<file path="src/rtl/sar_ctrl.sv">
// Successive-approximation controller for a differential monotonic-switching SAR ADC.
// Optional comparator watchdog enabled by defining SAR_CMP_TIMEOUT_EN.
module sar_ctrl #(
  parameter int ADC_BITS      = 8,
  parameter int SAMPLE_CYCLES = 2,
  parameter int CMP_TIMEOUT   = 4
) (
  input  logic                clk,
  input  logic                rstn,
  input  logic                start,
  output logic                busy,
  output logic                sample,
  output logic                comp_trig,
  input  logic                comp_valid,
  input  logic                comp_out,
  output logic [ADC_BITS-1:1] dacp_h,
  output logic [ADC_BITS-1:1] dacp_l,
  output logic [ADC_BITS-1:1] dacn_h,
  output logic [ADC_BITS-1:1] dacn_l,
  output logic [ADC_BITS-1:0] dout,
  output logic                dout_valid,
  output logic                timeout_flag
);

  localparam int BW  = $clog2(ADC_BITS);
  localparam int SCW = $clog2(SAMPLE_CYCLES + 1);
  localparam logic [BW-1:0]  BIT_MSB   = BW'(ADC_BITS - 1);
  localparam logic [SCW-1:0] SAMP_LAST = SCW'(SAMPLE_CYCLES - 1);

  if (SAMPLE_CYCLES < 1 || CMP_TIMEOUT < 1) begin : g_param_check
    $error("sar_ctrl: SAMPLE_CYCLES and CMP_TIMEOUT must be >= 1");
  end

  typedef enum logic [2:0] {
    S_IDLE,
    S_SAMPLE,
    S_TRIG,
    S_WAIT,
    S_DONE
  } state_t;

  state_t              state_q, state_d;
  logic [SCW-1:0]      samp_cnt_q, samp_cnt_d;
  logic [BW-1:0]       bit_idx_q, bit_idx_d;
  logic                busy_d, sample_d, comp_trig_d, dout_valid_d;
  logic [ADC_BITS-1:1] dacp_h_d, dacp_l_d, dacn_h_d, dacn_l_d;
  logic [ADC_BITS-1:0] dout_d;
  logic                decide, dbit;

`ifdef SAR_CMP_TIMEOUT_EN
  localparam int TW = $clog2(CMP_TIMEOUT + 1);
  localparam logic [TW-1:0] TO_LAST = TW'(CMP_TIMEOUT - 1);
  logic [TW-1:0] wait_cnt_q, wait_cnt_d;
  logic          tflag_d;
`endif

  // NOTE: every variable gets a hold/default value before the case so no latch is inferred.
  always_comb begin
    state_d      = state_q;
    samp_cnt_d   = samp_cnt_q;
    bit_idx_d    = bit_idx_q;
    busy_d       = busy;
    sample_d     = sample;
    comp_trig_d  = 1'b0;
    dout_valid_d = 1'b0;
    dacp_h_d     = dacp_h;
    dacp_l_d     = dacp_l;
    dacn_h_d     = dacn_h;
    dacn_l_d     = dacn_l;
    dout_d       = dout;
    decide       = 1'b0;
    dbit         = 1'b0;
`ifdef SAR_CMP_TIMEOUT_EN
    wait_cnt_d   = wait_cnt_q;
    tflag_d      = timeout_flag;
`endif

    case (state_q)
      S_IDLE: begin
        if (start) begin
          state_d    = S_SAMPLE;
          busy_d     = 1'b1;
          sample_d   = 1'b1;
          samp_cnt_d = '0;
          bit_idx_d  = BIT_MSB;
          dacp_h_d   = '1;
          dacp_l_d   = '0;
          dacn_h_d   = '1;
          dacn_l_d   = '0;
          dout_d     = '0;
`ifdef SAR_CMP_TIMEOUT_EN
          tflag_d    = 1'b0;
`endif
        end
      end

      S_SAMPLE: begin
        if (samp_cnt_q == SAMP_LAST) begin
          state_d     = S_TRIG;
          sample_d    = 1'b0;
          comp_trig_d = 1'b1;
        end else begin
          samp_cnt_d = samp_cnt_q + 1'b1;
        end
      end

      S_TRIG: begin
        state_d = S_WAIT;
`ifdef SAR_CMP_TIMEOUT_EN
        wait_cnt_d = '0;
`endif
      end

      S_WAIT: begin
`ifdef SAR_CMP_TIMEOUT_EN
        // A late strobe arriving in the expiry cycle still supplies the real decision.
        decide     = comp_valid || (wait_cnt_q == TO_LAST);
        dbit       = comp_valid ? comp_out : 1'b1;
        wait_cnt_d = wait_cnt_q + 1'b1;
        if (decide && !comp_valid) tflag_d = 1'b1;
`else
        decide = comp_valid;
        dbit   = comp_out;
`endif
        if (decide) begin
          dout_d[bit_idx_q] = dbit;
          // Cap index 0 does not exist, so the final decision switches nothing.
          for (int i = 1; i < ADC_BITS; i++) begin
            if (bit_idx_q == BW'(i)) begin
              if (dbit) begin
                dacp_h_d[i] = 1'b0;
                dacp_l_d[i] = 1'b1;
              end else begin
                dacn_h_d[i] = 1'b0;
                dacn_l_d[i] = 1'b1;
              end
            end
          end
          if (bit_idx_q == '0) begin
            state_d      = S_DONE;
            dout_valid_d = 1'b1;
          end else begin
            state_d     = S_TRIG;
            comp_trig_d = 1'b1;
            bit_idx_d   = bit_idx_q - 1'b1;
          end
        end
      end

      S_DONE: begin
        state_d = S_IDLE;
        busy_d  = 1'b0;
      end

      default: state_d = S_IDLE;
    endcase
  end

  // NOTE: sequential state uses non-blocking assignments only.
  always_ff @(posedge clk or negedge rstn) begin
    if (!rstn) begin
      state_q    <= S_IDLE;
      samp_cnt_q <= '0;
      bit_idx_q  <= '0;
      busy       <= 1'b0;
      sample     <= 1'b0;
      comp_trig  <= 1'b0;
      dout_valid <= 1'b0;
      dacp_h     <= '1;
      dacp_l     <= '0;
      dacn_h     <= '1;
      dacn_l     <= '0;
      dout       <= '0;
    end else begin
      state_q    <= state_d;
      samp_cnt_q <= samp_cnt_d;
      bit_idx_q  <= bit_idx_d;
      busy       <= busy_d;
      sample     <= sample_d;
      comp_trig  <= comp_trig_d;
      dout_valid <= dout_valid_d;
      dacp_h     <= dacp_h_d;
      dacp_l     <= dacp_l_d;
      dacn_h     <= dacn_h_d;
      dacn_l     <= dacn_l_d;
      dout       <= dout_d;
    end
  end

`ifdef SAR_CMP_TIMEOUT_EN
  always_ff @(posedge clk or negedge rstn) begin
    if (!rstn) begin
      wait_cnt_q   <= '0;
      timeout_flag <= 1'b0;
    end else begin
      wait_cnt_q   <= wait_cnt_d;
      timeout_flag <= tflag_d;
    end
  end
`else
  assign timeout_flag = 1'b0;
`endif

endmodule

</file>
<file path="config.mk">
export PLATFORM = ihp-sg13g2
export DESIGN_NAME = sar_ctrl
export DESIGN_NICKNAME = d
export VERILOG_FILES = /design/src/rtl/sar_ctrl.sv
export SDC_FILE = /design/constraint.sdc
export NUM_CORES = 1
export LEC_CHECK = 0
export BUFFER_PORTS_ARGS = -buffer_cell sg13g2_buf_2
export CAP_MARGIN = 20
export CORE_AREA = 25 25 95 126
export CTS_CLUSTER_DIAMETER = 120
export DETAILED_ROUTE_END_ITERATION = 10
export DIE_AREA = 0 0 120 151
export GPL_TIMING_DRIVEN = 0
export PLACE_DENSITY_LB_ADDON = 0.25
export SYNTH_ARGS = -nofsm -noshare
export SYNTH_HDL_FRONTEND = slang
export SYNTH_SLANG_ARGS = --single-unit
</file>
<file path="constraint.sdc">
create_clock -name clk -period 2.1 [get_ports clk]
set_clock_uncertainty 0.05 [all_clocks]
set_input_delay 0.21 -clock clk [delete_from_list [all_inputs] [get_ports clk]]
set_output_delay 0.21 -clock clk [all_outputs]
set_load 0.01 [all_outputs]
</file>
# Word-level counts from Yosys, hierarchy flattened
# Cells that the tools add are included.
[op_classes]
reduce_logical = 26
mux = 71
magnitude_cmp = 2
eq_ne = 26
addsub = 2
[op_table]
columns = ["cell", "n"]
rows = [
  ["5-bit AND reduction", 14],
  ["7-bit one-hot mux with 2 select lines", 4],
  ["7-bit two-way mux", 6],
  ["1-bit two-way mux", 41],
  ["2-bit != test (second input constant)", 14],
  ["3-bit two-way mux", 7],
  ["8-bit two-way mux", 2],
  ["8-bit one-hot mux with 2 select lines", 1],
  ["3-bit == test (second input constant)", 5],
  ["3-bit by 2-bit == test with 1-bit output (second input constant)", 4],
  ["3-bit one-hot mux with 4 select lines", 1],
  ["3-bit AND reduction", 4],
  ["8-bit bitwise mux", 1],
  ["3-bit by 1-bit == test with 1-bit output (second input constant)", 2],
  ["3-bit zero test", 2],
  ["1-bit one-hot mux with 2 select lines", 3],
  ["3-bit one-hot mux with 2 select lines", 1],
  ["2-bit nonzero test", 3],
  ["3-bit by 4-bit < comparator with 1-bit output (second input constant)", 1],
  ["2-bit two-way mux", 2],
  ["2-bit one-hot mux with 2 select lines", 1],
  ["4-bit AND reduction", 1],
  ["1-bit demux with 3-bit select", 1],
  ["3-bit by 1-bit greater-or-equal comparator with 1-bit output (second input constant)", 1],
  ["5 further kinds", 5],
]
[word_totals]
register_bits = 48
word_cells = 163
out_inout_bits = 41
in_bits = 5

# Longest topological paths before layout
# Gate-level depths: netlist of run 1.
[depth]
ltp_word = 7
depth_mapped = 7
ltp_nobuf = 4

# Worst setup path before layout of run 1
# No wires, ideal clock.
[synth_path]
path_kind = "reg-to-reg"
startpoint = "reg state_q[0]"
endpoint = "reg bit_idx_q[0]"
path_slack_ps = 1064
t_arrival_ps = 864
synth_period_minus_slack_ps = 1036
path_buffers = 1
t_required_ps = 1928
path_stages_with_launch = 6
setup_ps = 122
path_cell_list = "dfrbpq_1 buf_16 nand2b_2 mux2_2 nor2_2 mux2_1"
[synth_between]
elab_chain_cells = 3
word_cells_on_any_way = 8
cone_classes = "4 x eq/ne; 1 x mux; 3 x reduce/logical"
[synth_lines]
columns = ["item", "line_no", "text"]
rows = [
  ["from (decl)", "42", "state_t state_q, state_d;"],
  ["from (signal assigned)", "175", "state_q <= state_d;"],
  ["3-bit by 2-bit == test with 1-bit output / 3-bit zero test (equally long branches)", "78", "case (state_q)"],
  ["2-bit != test (no source line) / 2-bit nonzero test (equally long branches)", "n/a", ""],
  ["4-bit AND reduction (no source line)", "n/a", ""],
  ["to (signal assigned)", "177", "bit_idx_q <= bit_idx_d;"],
  ["to (decl)", "44", "logic [BW-1:0] bit_idx_q, bit_idx_d;"],
]
# Several ways; a longest one is shown, not always the timed one.
# A chain may end at the register's enable or synchronous reset.

# Worst setup path in the final report of run 1
# Same ends and word-level chain as after synthesis.

==> results.sh, run 1 <==
export IMPL_slew_limit_headroom_pct=83.08
export IMPL_route_metal3_wl_mm=3.072
export IMPL_cts_resized_gates=0
export IMPL_synth_area_mux_share_pct=0.9709
export IMPL_grt_pass1_wl_mm=11.95
export IMPL_cp_max_fo=8
export IMPL_drive_gt1_share_pct=21.84
export IMPL_total_power_mw=3.290
export IMPL_cts_buffers=9
export IMPL_critPathMaxStageDelay_ns=0.22
export IMPL_taps=0
export IMPL_fmax_ghz=0.6736
export IMPL_rrSetupSlack_ns=0.62
export IMPL_rows=26
export IMPL_synth_xor_area_share_pct=0
export IMPL_period_share_pct=70.69
export IMPL_cp_cell_sequence="buf_16, buf_1, nand2_2, mux2_2, nor2_2, buf_1, mux2_1"
export IMPL_clk_pin_slew_ns=0.05
export IMPL_wl_metal2_mm=4.301
export IMPL_cts_sinks=48
export IMPL_critPathArrivalTime_ns=1.55
export IMPL_grt_overflow_total=0
export IMPL_hold_path_end="busy"
export IMPL_start_util_pct=57.77
export IMPL_finalWirelength_mm=7.630
export IMPL_cts_root_to_sink_buffers=2
export IMPL_yosysUniqueCellTypes=27
export IMPL_hold_viol=0
export IMPL_synth_compound_area_share_pct=15.72
export IMPL_fp_dieW_microns=120
export IMPL_placed_area_sq_um=4447
export IMPL_areaGrowthSynthToFinish_pct=16.64
export IMPL_r2r_start="state_q[0]"
export IMPL_seq_area_frac_synth_pct=59.92
export IMPL_vias=1771
export IMPL_postCtsSetupBuffers=0
export IMPL_chipHeight_microns=151
export IMPL_timing_final_crit_period_ns=1.484
export IMPL_finalSetupViolations=0
export IMPL_fp_coreArea_sq_um=6793
export IMPL_gp_congestion=0.5022
export IMPL_synth_cells=223
export IMPL_synth_flop_cell="dfrbpq_1"
export IMPL_port_buffers=44
export IMPL_routedWlPerCell_microns=26.04
export IMPL_vdd_ir_drop_max_uv=4205
export IMPL_rsz0062_at_grt="false"
export IMPL_antenna_cells=0
export IMPL_finalWorstSetupSlack_ns=0.6155
export IMPL_yosys_top_cells_area="dfrbpq_1, a21oi_1, a21o_1"
export IMPL_antenna_found_initial=0
export IMPL_synth_top_area_cell="dfrbpq_1"
export IMPL_maxSlewViolCount=0
export IMPL_syn_num_nets=228
export IMPL_track_usage_pct=6.241
export IMPL_die_area_sq_um=18120
export IMPL_detailedPlacementHpwl_mm=6.009
export IMPL_cp_common_cell="buf_1"
export IMPL_yosysWarnings=1
export IMPL_cap_violations=0
export IMPL_stdcell_area_sq_um=4578
export IMPL_hold_class="in2reg"
export IMPL_dr_pass1_iters=4
export IMPL_io_pins=46
export IMPL_ant_nets=0
export IMPL_fin_tns_setup_ns=0
export IMPL_metal4_wirelength_microns=227
export IMPL_drv_fanout=0
export IMPL_clock_latency_ns=0.23
export IMPL_grt_pass1_vias=1824
export IMPL_reg2reg_depth=7
export IMPL_worst_pin_slew_ns=0.4242
export IMPL_outcome="complete, no violations"
export IMPL_vias_per_cell=6.044
export IMPL_synth_top_area_share_pct=59.92
export IMPL_cts_tree="done"
export IMPL_first_iter_violations=107
export IMPL_post_route_drc_count=0
export IMPL_synthSimpleGateAreaFrac_pct=14.89
export IMPL_syn_area_sq_um=3925
export IMPL_cpMaxStageDelayCell="dfrbpq_1"
export IMPL_synth_comb_area_leader="compound AO/OA/AOI/OAI gates"
export IMPL_ys_ff_latch=48
export IMPL_syn_area_per_cell_sq_um=17.60
export IMPL_worstHoldStart="start"
export IMPL_start_kind="flip-flop"
export IMPL_nNetsFinal=300
export IMPL_crit_required_ns=2.16
export IMPL_whs_path_depth=3
export IMPL_final_cells=293
export IMPL_ctsHoldBuffers=0
export IMPL_dp_cells=284
export IMPL_fillers=348
export IMPL_p_per_area_nw_per_um2=718.6
export IMPL_dp_slack_ns=0.6491
export IMPL_grt_max_degree=9
export IMPL_postLayoutCoreUtil_pct=67.39
export IMPL_crit_buf_inv=3
export IMPL_path_class="reg2reg"
export IMPL_p_leak_nw=161.8
export IMPL_htree_levels=3
export IMPL_critPathCaptureType="flip-flop"
export IMPL_r2r_end="bit_idx_q[0]"
export IMPL_crit_family="buffers and inverters"
export IMPL_hold_ws_ns=0.1395
export IMPL_clockRootBuffer="buf_4"
-- cell families (layout without fill, tap and decap cells) --
kind of cell	Yosys count	after routing
buffers and inverters	45	115
multiplexers	2	2
other	1	1
flip-flops	48	48
AND/OR/NAND/NOR	66	66
AO/OA/AOI/OAI	61	61
-- report_power, final --
part / internal, mW / switching [mW]
Combinational: 0.493 / 0.577
Clock: 0.157 / 0.185
Sequential: 1.75 / 0.123
-- layer usage --
metal   part of all wire [%]  global-route usage [%]  vias up
Metal5                  0.38                       0        -
Metal1                     -                       -      915
Metal4                   3.0                  0.1602        2
Metal2                    56                   17.75      815
Metal3                    40                   8.298       39
-- worst register-to-register path, stage by stage, from the launching register on --
cell	delay [ns]
dfrbpq_1	0.22
buf_16	0.09
buf_1	0.16
nand2_2	0.16
mux2_2	0.20
nor2_2	0.08
buf_1	0.21
mux2_1	0.21
-- final cells by class --
class	instances	area (sq um)	share of cell area [%]
plain buffers	10	136.1	2.973
clock buffers	9	130.6	2.854
multi-input cells	129	1239	27.07
tie cells	1	7.258	0.1585
flip-flops and latches	48	2351	51.37
repair buffers	61	522.5	11.41
inverters	35	190.5	4.162
-- cell usage in the layout (no fill, tap or decap), drive strengths merged --
master	instances
tielo	1
nor3	3
o21ai	19
a21o	16
nand2b	9
nor4	10
nor2	20
nor2b	4
nand3	2
dfrbpq	48
nand2	11
buf	80
inv	35
nand3b	1
a21oi	23
mux2	2
or4	1
or2	5
a22oi	3
-- synthesized netlist by cell type, types with 2 or more instances --
library cell  instances
nand2b_1              8
buf_4                 3
a21o_1               16
buf_1                 4
dfrbpq_1             48
a21oi_1              23
or2_1                 4
nor2_1               19
nor3_1                3
nor2b_1               4
nand3_1               2
buf_2                 2
nor4_1               10
nand2_1              10
a22oi_1               3
o21ai_1              19
inv_1                35
-- flip-flops by register name, summed over array words and instances (netlist names) --
register / cells
busy: 1
dacp_h: 7
comp_trig: 1
sample: 1
samp_cnt_q: 2
bit_idx_q: 3
dacp_l: 7
state_q: 3
dacn_l: 7
dout_valid: 1
dout: 8
dacn_h: 7
-- how the worst max path moves through the flow --
stage,depth (start not counted),from,slack (ns),to
final,7,state_q[0],0.62,bit_idx_q[0]
after global routing,7,state_q[0],0.49,bit_idx_q[0]
after CTS,8,state_q[0],0.63,dacn_l[6]
after detailed placement,7,state_q[0],0.65,bit_idx_q[0]
after global placement,5,comp_out,0.86,dout[6]
after floorplan,5,state_q[0],1.06,bit_idx_q[0]
Power figures use the tool's default switching activity.
==> run 2, diff against run 1 <==
--- a/config.mk
+++ b/config.mk
@@ -5,12 +5,13 @@
 export SDC_FILE = /design/constraint.sdc
 export NUM_CORES = 1
 export LEC_CHECK = 0
+export ABC_AREA = 1
 export BUFFER_PORTS_ARGS = -buffer_cell sg13g2_buf_2
 export CAP_MARGIN = 20
-export CORE_AREA = 25 25 95 126
+export CORE_AREA = 25 25 98 130
 export CTS_CLUSTER_DIAMETER = 120
 export DETAILED_ROUTE_END_ITERATION = 10
-export DIE_AREA = 0 0 120 151
+export DIE_AREA = 0 0 123 155
 export GPL_TIMING_DRIVEN = 0
 export PLACE_DENSITY_LB_ADDON = 0.25
 export SYNTH_ARGS = -nofsm -noshare
==> constraint.sdc (replaced) <==
create_clock -name clk -period 1.45 [get_ports clk]
set_clock_uncertainty 0.05 [all_clocks]
set_input_delay 0.145 -clock clk [delete_from_list [all_inputs] [get_ports clk]]
set_output_delay 0.145 -clock clk [all_outputs]
set_load 0.01 [all_outputs]
==> run 2 against run 1 <==
  * Sequential power increased by 33%
  * Combinational power increased by 34%
  * Synthesized cell count increased by 14%
  * Worst setup slack got worse by 0.53 ns
  * Via count increased by 1.1%
  * Worst hold slack got worse by 0.076 ns
  * Count of clock-buffer cells in the layout unchanged
  * Highest routed layer is now Metal4
==> results.sh, run 2 <==
export IMPL_grt_pass1_vias=1818
export IMPL_regMostFlops="dout"
export IMPL_crit_required_ns=1.51
export IMPL_areaGrowthSynthToFinish_pct=17.99
export IMPL_hold_viol=0
export IMPL_die_area_sq_um=19070
export IMPL_synth_top_area_share_pct=59.34
export IMPL_fmax_ghz=0.7328
export IMPL_routedWlPerCell_microns=23.40
export IMPL_dp_cells=312
export IMPL_fp_coreArea_sq_um=7397
export IMPL_finalWirelength_mm=7.581
export IMPL_critPathMaxStageDelay_ns=0.18
export IMPL_clock_latency_ns=0.23
export IMPL_fp_dieW_microns=123
export IMPL_rows=27
export IMPL_timing_final_crit_period_ns=1.365
export IMPL_synth_cells=255
export IMPL_p_per_area_nw_per_um2=946.7
export IMPL_layout_commonest_cell="nand2_1"
export IMPL_synth_flop_cell="dfrbpq_1"
export IMPL_io_pins=46
export IMPL_worstHoldStart="comp_valid"
export IMPL_track_usage_pct=5.669
export IMPL_hold_class="in2reg"
export IMPL_outcome="complete, no violations"
export IMPL_slew_limit_headroom_pct=90.45
export IMPL_htree_levels=3
export IMPL_yosysWarnings=1
export IMPL_vias=1790
export IMPL_largest_reg_flops=8
export IMPL_seq_area_frac_synth_pct=59.34
export IMPL_nNetsFinal=331
export IMPL_critPathCaptureType="flip-flop"
export IMPL_yosys_top_cells_area="dfrbpq_1, nand2_1, inv_1"
export IMPL_first_iter_violations=101
export IMPL_vdd_ir_drop_max_uv=7327
export IMPL_final_cell_mix="nand2_1, dfrbpq_1, buf_2"
export IMPL_ys_top_cells_by_count="nand2_1, dfrbpq_1, inv_1"
export IMPL_cp_max_fo=8
export IMPL_path_class="reg2reg"
export IMPL_reg2reg_depth=11
export IMPL_stdcell_area_sq_um=4676
export IMPL_taps=0
export IMPL_cts_tree="done"
export IMPL_synthSimpleGateAreaFrac_pct=29.30
export IMPL_cap_violations=0
export IMPL_antenna_cells=0
export IMPL_startpoint="state_q[0]"
export IMPL_yosysMostFrequentCell="nand2_1"
export IMPL_synth_top_area_cell="dfrbpq_1"
export IMPL_fin_tns_setup_ns=0
export IMPL_ant_nets=0
export IMPL_grt_max_degree=9
export IMPL_cp_common_cell="buf_4"
export IMPL_endpoint="dacn_h[3]"
export IMPL_synth_comb_area_leader="simple AND/OR/NAND/NOR gates"
export IMPL_yosysUniqueCellTypes=20
export IMPL_vias_per_cell=5.525
export IMPL_grt_overflow_total=0
export IMPL_port_buffers=44
export IMPL_critPathArrivalTime_ns=1.43
export IMPL_rrSetupSlack_ns=0.09
export IMPL_period_share_pct=94.11
export IMPL_start_util_pct=53.57
export IMPL_gp_congestion=0.4730
export IMPL_cpMaxStageDelayCell="dfrbpq_1"
export IMPL_worst_pin_slew_ns=0.2394
export IMPL_antenna_found_initial=0
export IMPL_syn_num_nets=260
export IMPL_finalSetupViolations=0
export IMPL_final_cells=324
export IMPL_cts_buffers=9
export IMPL_r2r_end="dacn_h[3]"
export IMPL_post_route_drc_count=0
export IMPL_synth_area_mux_share_pct=0
export IMPL_clockRootBuffer="buf_4"
export IMPL_clk_pin_slew_ns=0.05
export IMPL_p_leak_nw=188.4
export IMPL_placed_area_sq_um=4456
export IMPL_cp_cell_sequence="buf_4, buf_4, inv_1, nor2_2, buf_4, nand2_2, buf_8, buf_4, nand4_1, nand2_1, nand2_1"
export IMPL_ys_ff_latch=48
export IMPL_r2r_start="state_q[0]"
export IMPL_cts_sinks=48
export IMPL_syn_area_per_cell_sq_um=15.54
export IMPL_synth_xor_area_share_pct=0
export IMPL_chipHeight_microns=155
export IMPL_drv_fanout=0
export IMPL_detailedPlacementHpwl_mm=5.872
export IMPL_postLayoutCoreUtil_pct=63.21
export IMPL_cts_root_to_sink_buffers=2
export IMPL_syn_area_sq_um=3963
export IMPL_synth_compound_area_share_pct=4.486
export IMPL_grt_pass1_wl_mm=11.91
export IMPL_dr_pass1_iters=4
export IMPL_drive_gt1_share_pct=20.99
export IMPL_start_kind="flip-flop"
export IMPL_maxSlewViolCount=0
-- run 2: final cells by class --
type | count | area, sq um
Timing Repair Buffer | 61 | 567.9
Inverter | 37 | 203.2
Tie cell | 1 | 7.258
Sequential cell | 48 | 2351
Clock buffer | 9 | 130.6
Multi-Input combinational cell | 162 | 1346
Buffer | 6 | 68.95
Fill cell | 412 | 2722
-- run 2: how the worst min path moves through the flow --
| stage | endpoint | slack, ns | cells after the start |
|---|---|---|---|
| after detailed placement | samp_cnt_q[1] | 0.23 | 2 |
| after global placement | dacp_h[6] | 0.23 | 2 |
| final | comp_trig | 0.06 | 2 |
| after CTS | comp_trig | 0.05 | 2 |
| after floorplan | bit_idx_q[0] | 0.19 | 0 |
| after global routing | comp_trig | 0.04 | 2 |
-- run 2: logic make-up (layout without fill, tap and decap cells) --
kind of cell           count (synthesis)  after routing
AND/OR/NAND/NOR                      143            143
AO/OA/AOI/OAI                         19             19
buffers and inverters                 44            113
other                                  1              1
flip-flops                            48             48
-- run 2: worst max-delay path: cells and delay by family, from the launching register on --
family	cells	cell delay [ns]
buffers and inverters	6	0.60
AND/OR/NAND/NOR	5	0.41
flip-flops	1	0.18
-- run 2: repair_timing --
action                                 4_1_cts  5_1_grt
pin swaps                                    3        2
resized for setup                            5       10
hold buffers                                 0        0
setup endpoints to repair                   37       40
endpoints found under the hold margin        0        0
setup buffers                                3        1
-- run 2: per-stage QoR --
step                setup WS, ns  hold WS, ns  total power [mW]
floorplan                 0.3851       0.1920             3.339
global route           -0.006711      0.04057             4.705
global placement          0.1013       0.2256             3.792
finish                   0.08535      0.06318             4.427
detailed placement       -0.2621       0.2261             3.870
CTS                     0.005450      0.05400             4.386
-- run 2: layer usage --
layer   part of all wire (%)  wire, microns  vias up  track usage (%)
Metal5                     0              0        -                0
Metal4                  0.50             38        0                0
Metal3                    39           2992       14            7.539
Metal2                    60           4549      799            16.26
Metal1                     -              -      977                -
-- run 2: report_power, final --
group	switching [mW]	internal [mW]	total, mW
clock network	0.268	0.228	0.496
logic	0.826	0.600	1.43
registers	0.153	2.35	2.50
total	1.25	3.18	4.43
==> run 3, diff against run 2 <==
--- a/config.mk
+++ b/config.mk
@@ -8,10 +8,10 @@
 export ABC_AREA = 1
 export BUFFER_PORTS_ARGS = -buffer_cell sg13g2_buf_2
 export CAP_MARGIN = 20
-export CORE_AREA = 25 25 98 130
+export CORE_AREA = 25 25 124 165
 export CTS_CLUSTER_DIAMETER = 120
 export DETAILED_ROUTE_END_ITERATION = 10
-export DIE_AREA = 0 0 123 155
+export DIE_AREA = 0 0 149 190
 export GPL_TIMING_DRIVEN = 0
 export PLACE_DENSITY_LB_ADDON = 0.25
 export SYNTH_ARGS = -nofsm -noshare
==> run 3 against run 2 <==
  * Non-clock buffer count increased by 6
  * Combinational power grew 6%
  * Highest routed layer unchanged
  * Largest cell class unchanged
  * Critical path depth grew 1
  * Critical endpoint is now dacp_l[3]
  * Wire length is 12% higher
  * Sequential power is essentially flat
  * Final area grew 1.3%
  * Die area up 48%
==> results.sh, run 3 (synthesis gave the netlist of run 2 again) <==
export IMPL_crit_required_ns=1.51
export IMPL_critPathCaptureType="flip-flop"
export IMPL_cts_sinks=48
export IMPL_path_class="reg2reg"
export IMPL_clockRootBuffer="buf_4"
export IMPL_postLayoutCoreUtil_pct=35.37
export IMPL_fmax_ghz=0.7495
export IMPL_stdcell_area_sq_um=4736
export IMPL_cap_violations=0
export IMPL_grt_overflow_total=0
export IMPL_areaGrowthSynthToFinish_pct=19.51
export IMPL_hold_viol=0
export IMPL_slew_limit_headroom_pct=90.74
export IMPL_r2r_start="state_q[0]"
export IMPL_worst_pin_slew_ns=0.2322
export IMPL_fin_tns_setup_ns=0
export IMPL_dp_cells=313
export IMPL_maxSlewViolCount=0
export IMPL_hold_class="in2reg"
export IMPL_rrSetupSlack_ns=0.12
export IMPL_antenna_found_initial=0
export IMPL_outcome="complete, no violations"
export IMPL_timing_final_crit_period_ns=1.334
export IMPL_clk_pin_slew_ns=0.05
export IMPL_rows=36
export IMPL_critPathMaxStageDelay_ns=0.18
export IMPL_r2r_end="dacp_l[3]"
export IMPL_chipHeight_microns=190
export IMPL_routedWlPerCell_microns=25.67
export IMPL_p_per_area_nw_per_um2=957.1
export IMPL_cp_cell_sequence="buf_4, buf_4, inv_1, nor2_2, buf_2, buf_4, nand2_2, buf_2, buf_8, nand4_1, nand2_1, nand2_1"
export IMPL_cts_tree="done"
export IMPL_finalWirelength_mm=8.472
export IMPL_track_usage_pct=4.298
export IMPL_dp_slack_ns=-0.3119
export IMPL_final_cells=330
export IMPL_worstHoldStart="comp_valid"
export IMPL_crit_buf_inv=7
export IMPL_nNetsFinal=337
export IMPL_grt_max_degree=9
export IMPL_start_kind="flip-flop"
export IMPL_drv_fanout=0
export IMPL_io_pins=46
export IMPL_placed_area_sq_um=4463
export IMPL_cpMaxStageDelayCell="dfrbpq_1"
export IMPL_p_leak_nw=554.0
export IMPL_detailedPlacementHpwl_mm=6.591
export IMPL_crit_family="buffers and inverters"
export IMPL_period_share_pct=92.01
export IMPL_dr_pass1_iters=4
export IMPL_layout_commonest_cell="nand2_1"
export IMPL_first_iter_violations=107
export IMPL_vdd_ir_drop_max_uv=6190
export IMPL_hold_ws_ns=0.06098
export IMPL_finalWorstSetupSlack_ns=0.1159
export IMPL_grt_pass1_wl_mm=13.07
export IMPL_ctsHoldBuffers=0
export IMPL_seqCellArea_sq_um=2351
export IMPL_vias_per_cell=5.618
export IMPL_multi_input_area_sq_um=1354
export IMPL_largest_reg_flops=8
export IMPL_gp_congestion=0.4995
export IMPL_startpoint="state_q[0]"
export IMPL_fp_coreArea_sq_um=13390
export IMPL_taps=0
export IMPL_cp_max_fo=8
export IMPL_finalSetupViolations=0
export IMPL_port_buffers=44
export IMPL_fp_dieW_microns=149
export IMPL_cp_common_cell="buf_4"
export IMPL_antenna_cells=0
export IMPL_ant_nets=0
export IMPL_regMostFlops="dout"
export IMPL_cts_root_to_sink_buffers=2
export IMPL_vias=1854
export IMPL_die_area_sq_um=28310
export IMPL_drive_gt1_share_pct=22.12
export IMPL_whs_path_depth=2
export IMPL_critPathArrivalTime_ns=1.40
export IMPL_fillers=910
export IMPL_htree_levels=3
export IMPL_hold_path_end="comp_trig"
export IMPL_reg2reg_depth=12
export IMPL_total_power_mw=4.532
export IMPL_cts_buffers=9
export IMPL_final_cell_mix="nand2_1, buf_2, dfrbpq_1"
export IMPL_clock_latency_ns=0.23
export IMPL_grt_pass1_vias=1942
export IMPL_start_util_pct=29.59
export IMPL_post_route_drc_count=0
run 3: routing by layer:
metal / global-route usage [%] / wire length, microns / vias up
Metal1: - / - / 991
Metal4: 0 / 183 / 0
Metal3: 6.157 / 3372 / 28
Metal2: 11.62 / 4916 / 835
Metal5: 0 / 0 / -
run 3: worst max-delay path by stage:
stage / end / slack (ns) / depth (start not counted)
after global placement: dout[2] / 0.06 / 7
after detailed placement: dacn_l[2] / -0.31 / 12
after CTS: dacp_h[2] / 0.002 / 10
after global routing: dacn_h[4] / -0.001 / 12
after floorplan: dacp_h[2] / 0.39 / 8
final: dacp_l[3] / 0.12 / 12
run 3: repair_timing:
| action | 4_1_cts | 5_1_grt |
|---|---|---|
| setup buffers | 2 | 6 |
| endpoints found under the setup margin | 41 | 37 |
| resized for setup | 9 | 10 |
| endpoints found under the hold margin | 0 | 0 |
| pin swaps | 3 | 6 |
run 3: final cells by class:
class / count / area share (%)
buffer: 7 / 1.341
clock buffer: 9 / 2.759
inverter: 37 / 4.291
multi-input combinational: 162 / 28.58
sequential: 48 / 49.66
tie: 1 / 0.1533
timing repair buffer: 66 / 13.22
run 3: report_power, final:
| part | total, mW | internal [mW] | switching, mW |
|---|---|---|---|
| combinational | 1.51 | 0.645 | 0.869 |
| sequential | 2.51 | 2.35 | 0.157 |
| clock | 0.511 | 0.228 | 0.282 |
| total | 4.53 | 3.22 | 1.31 |
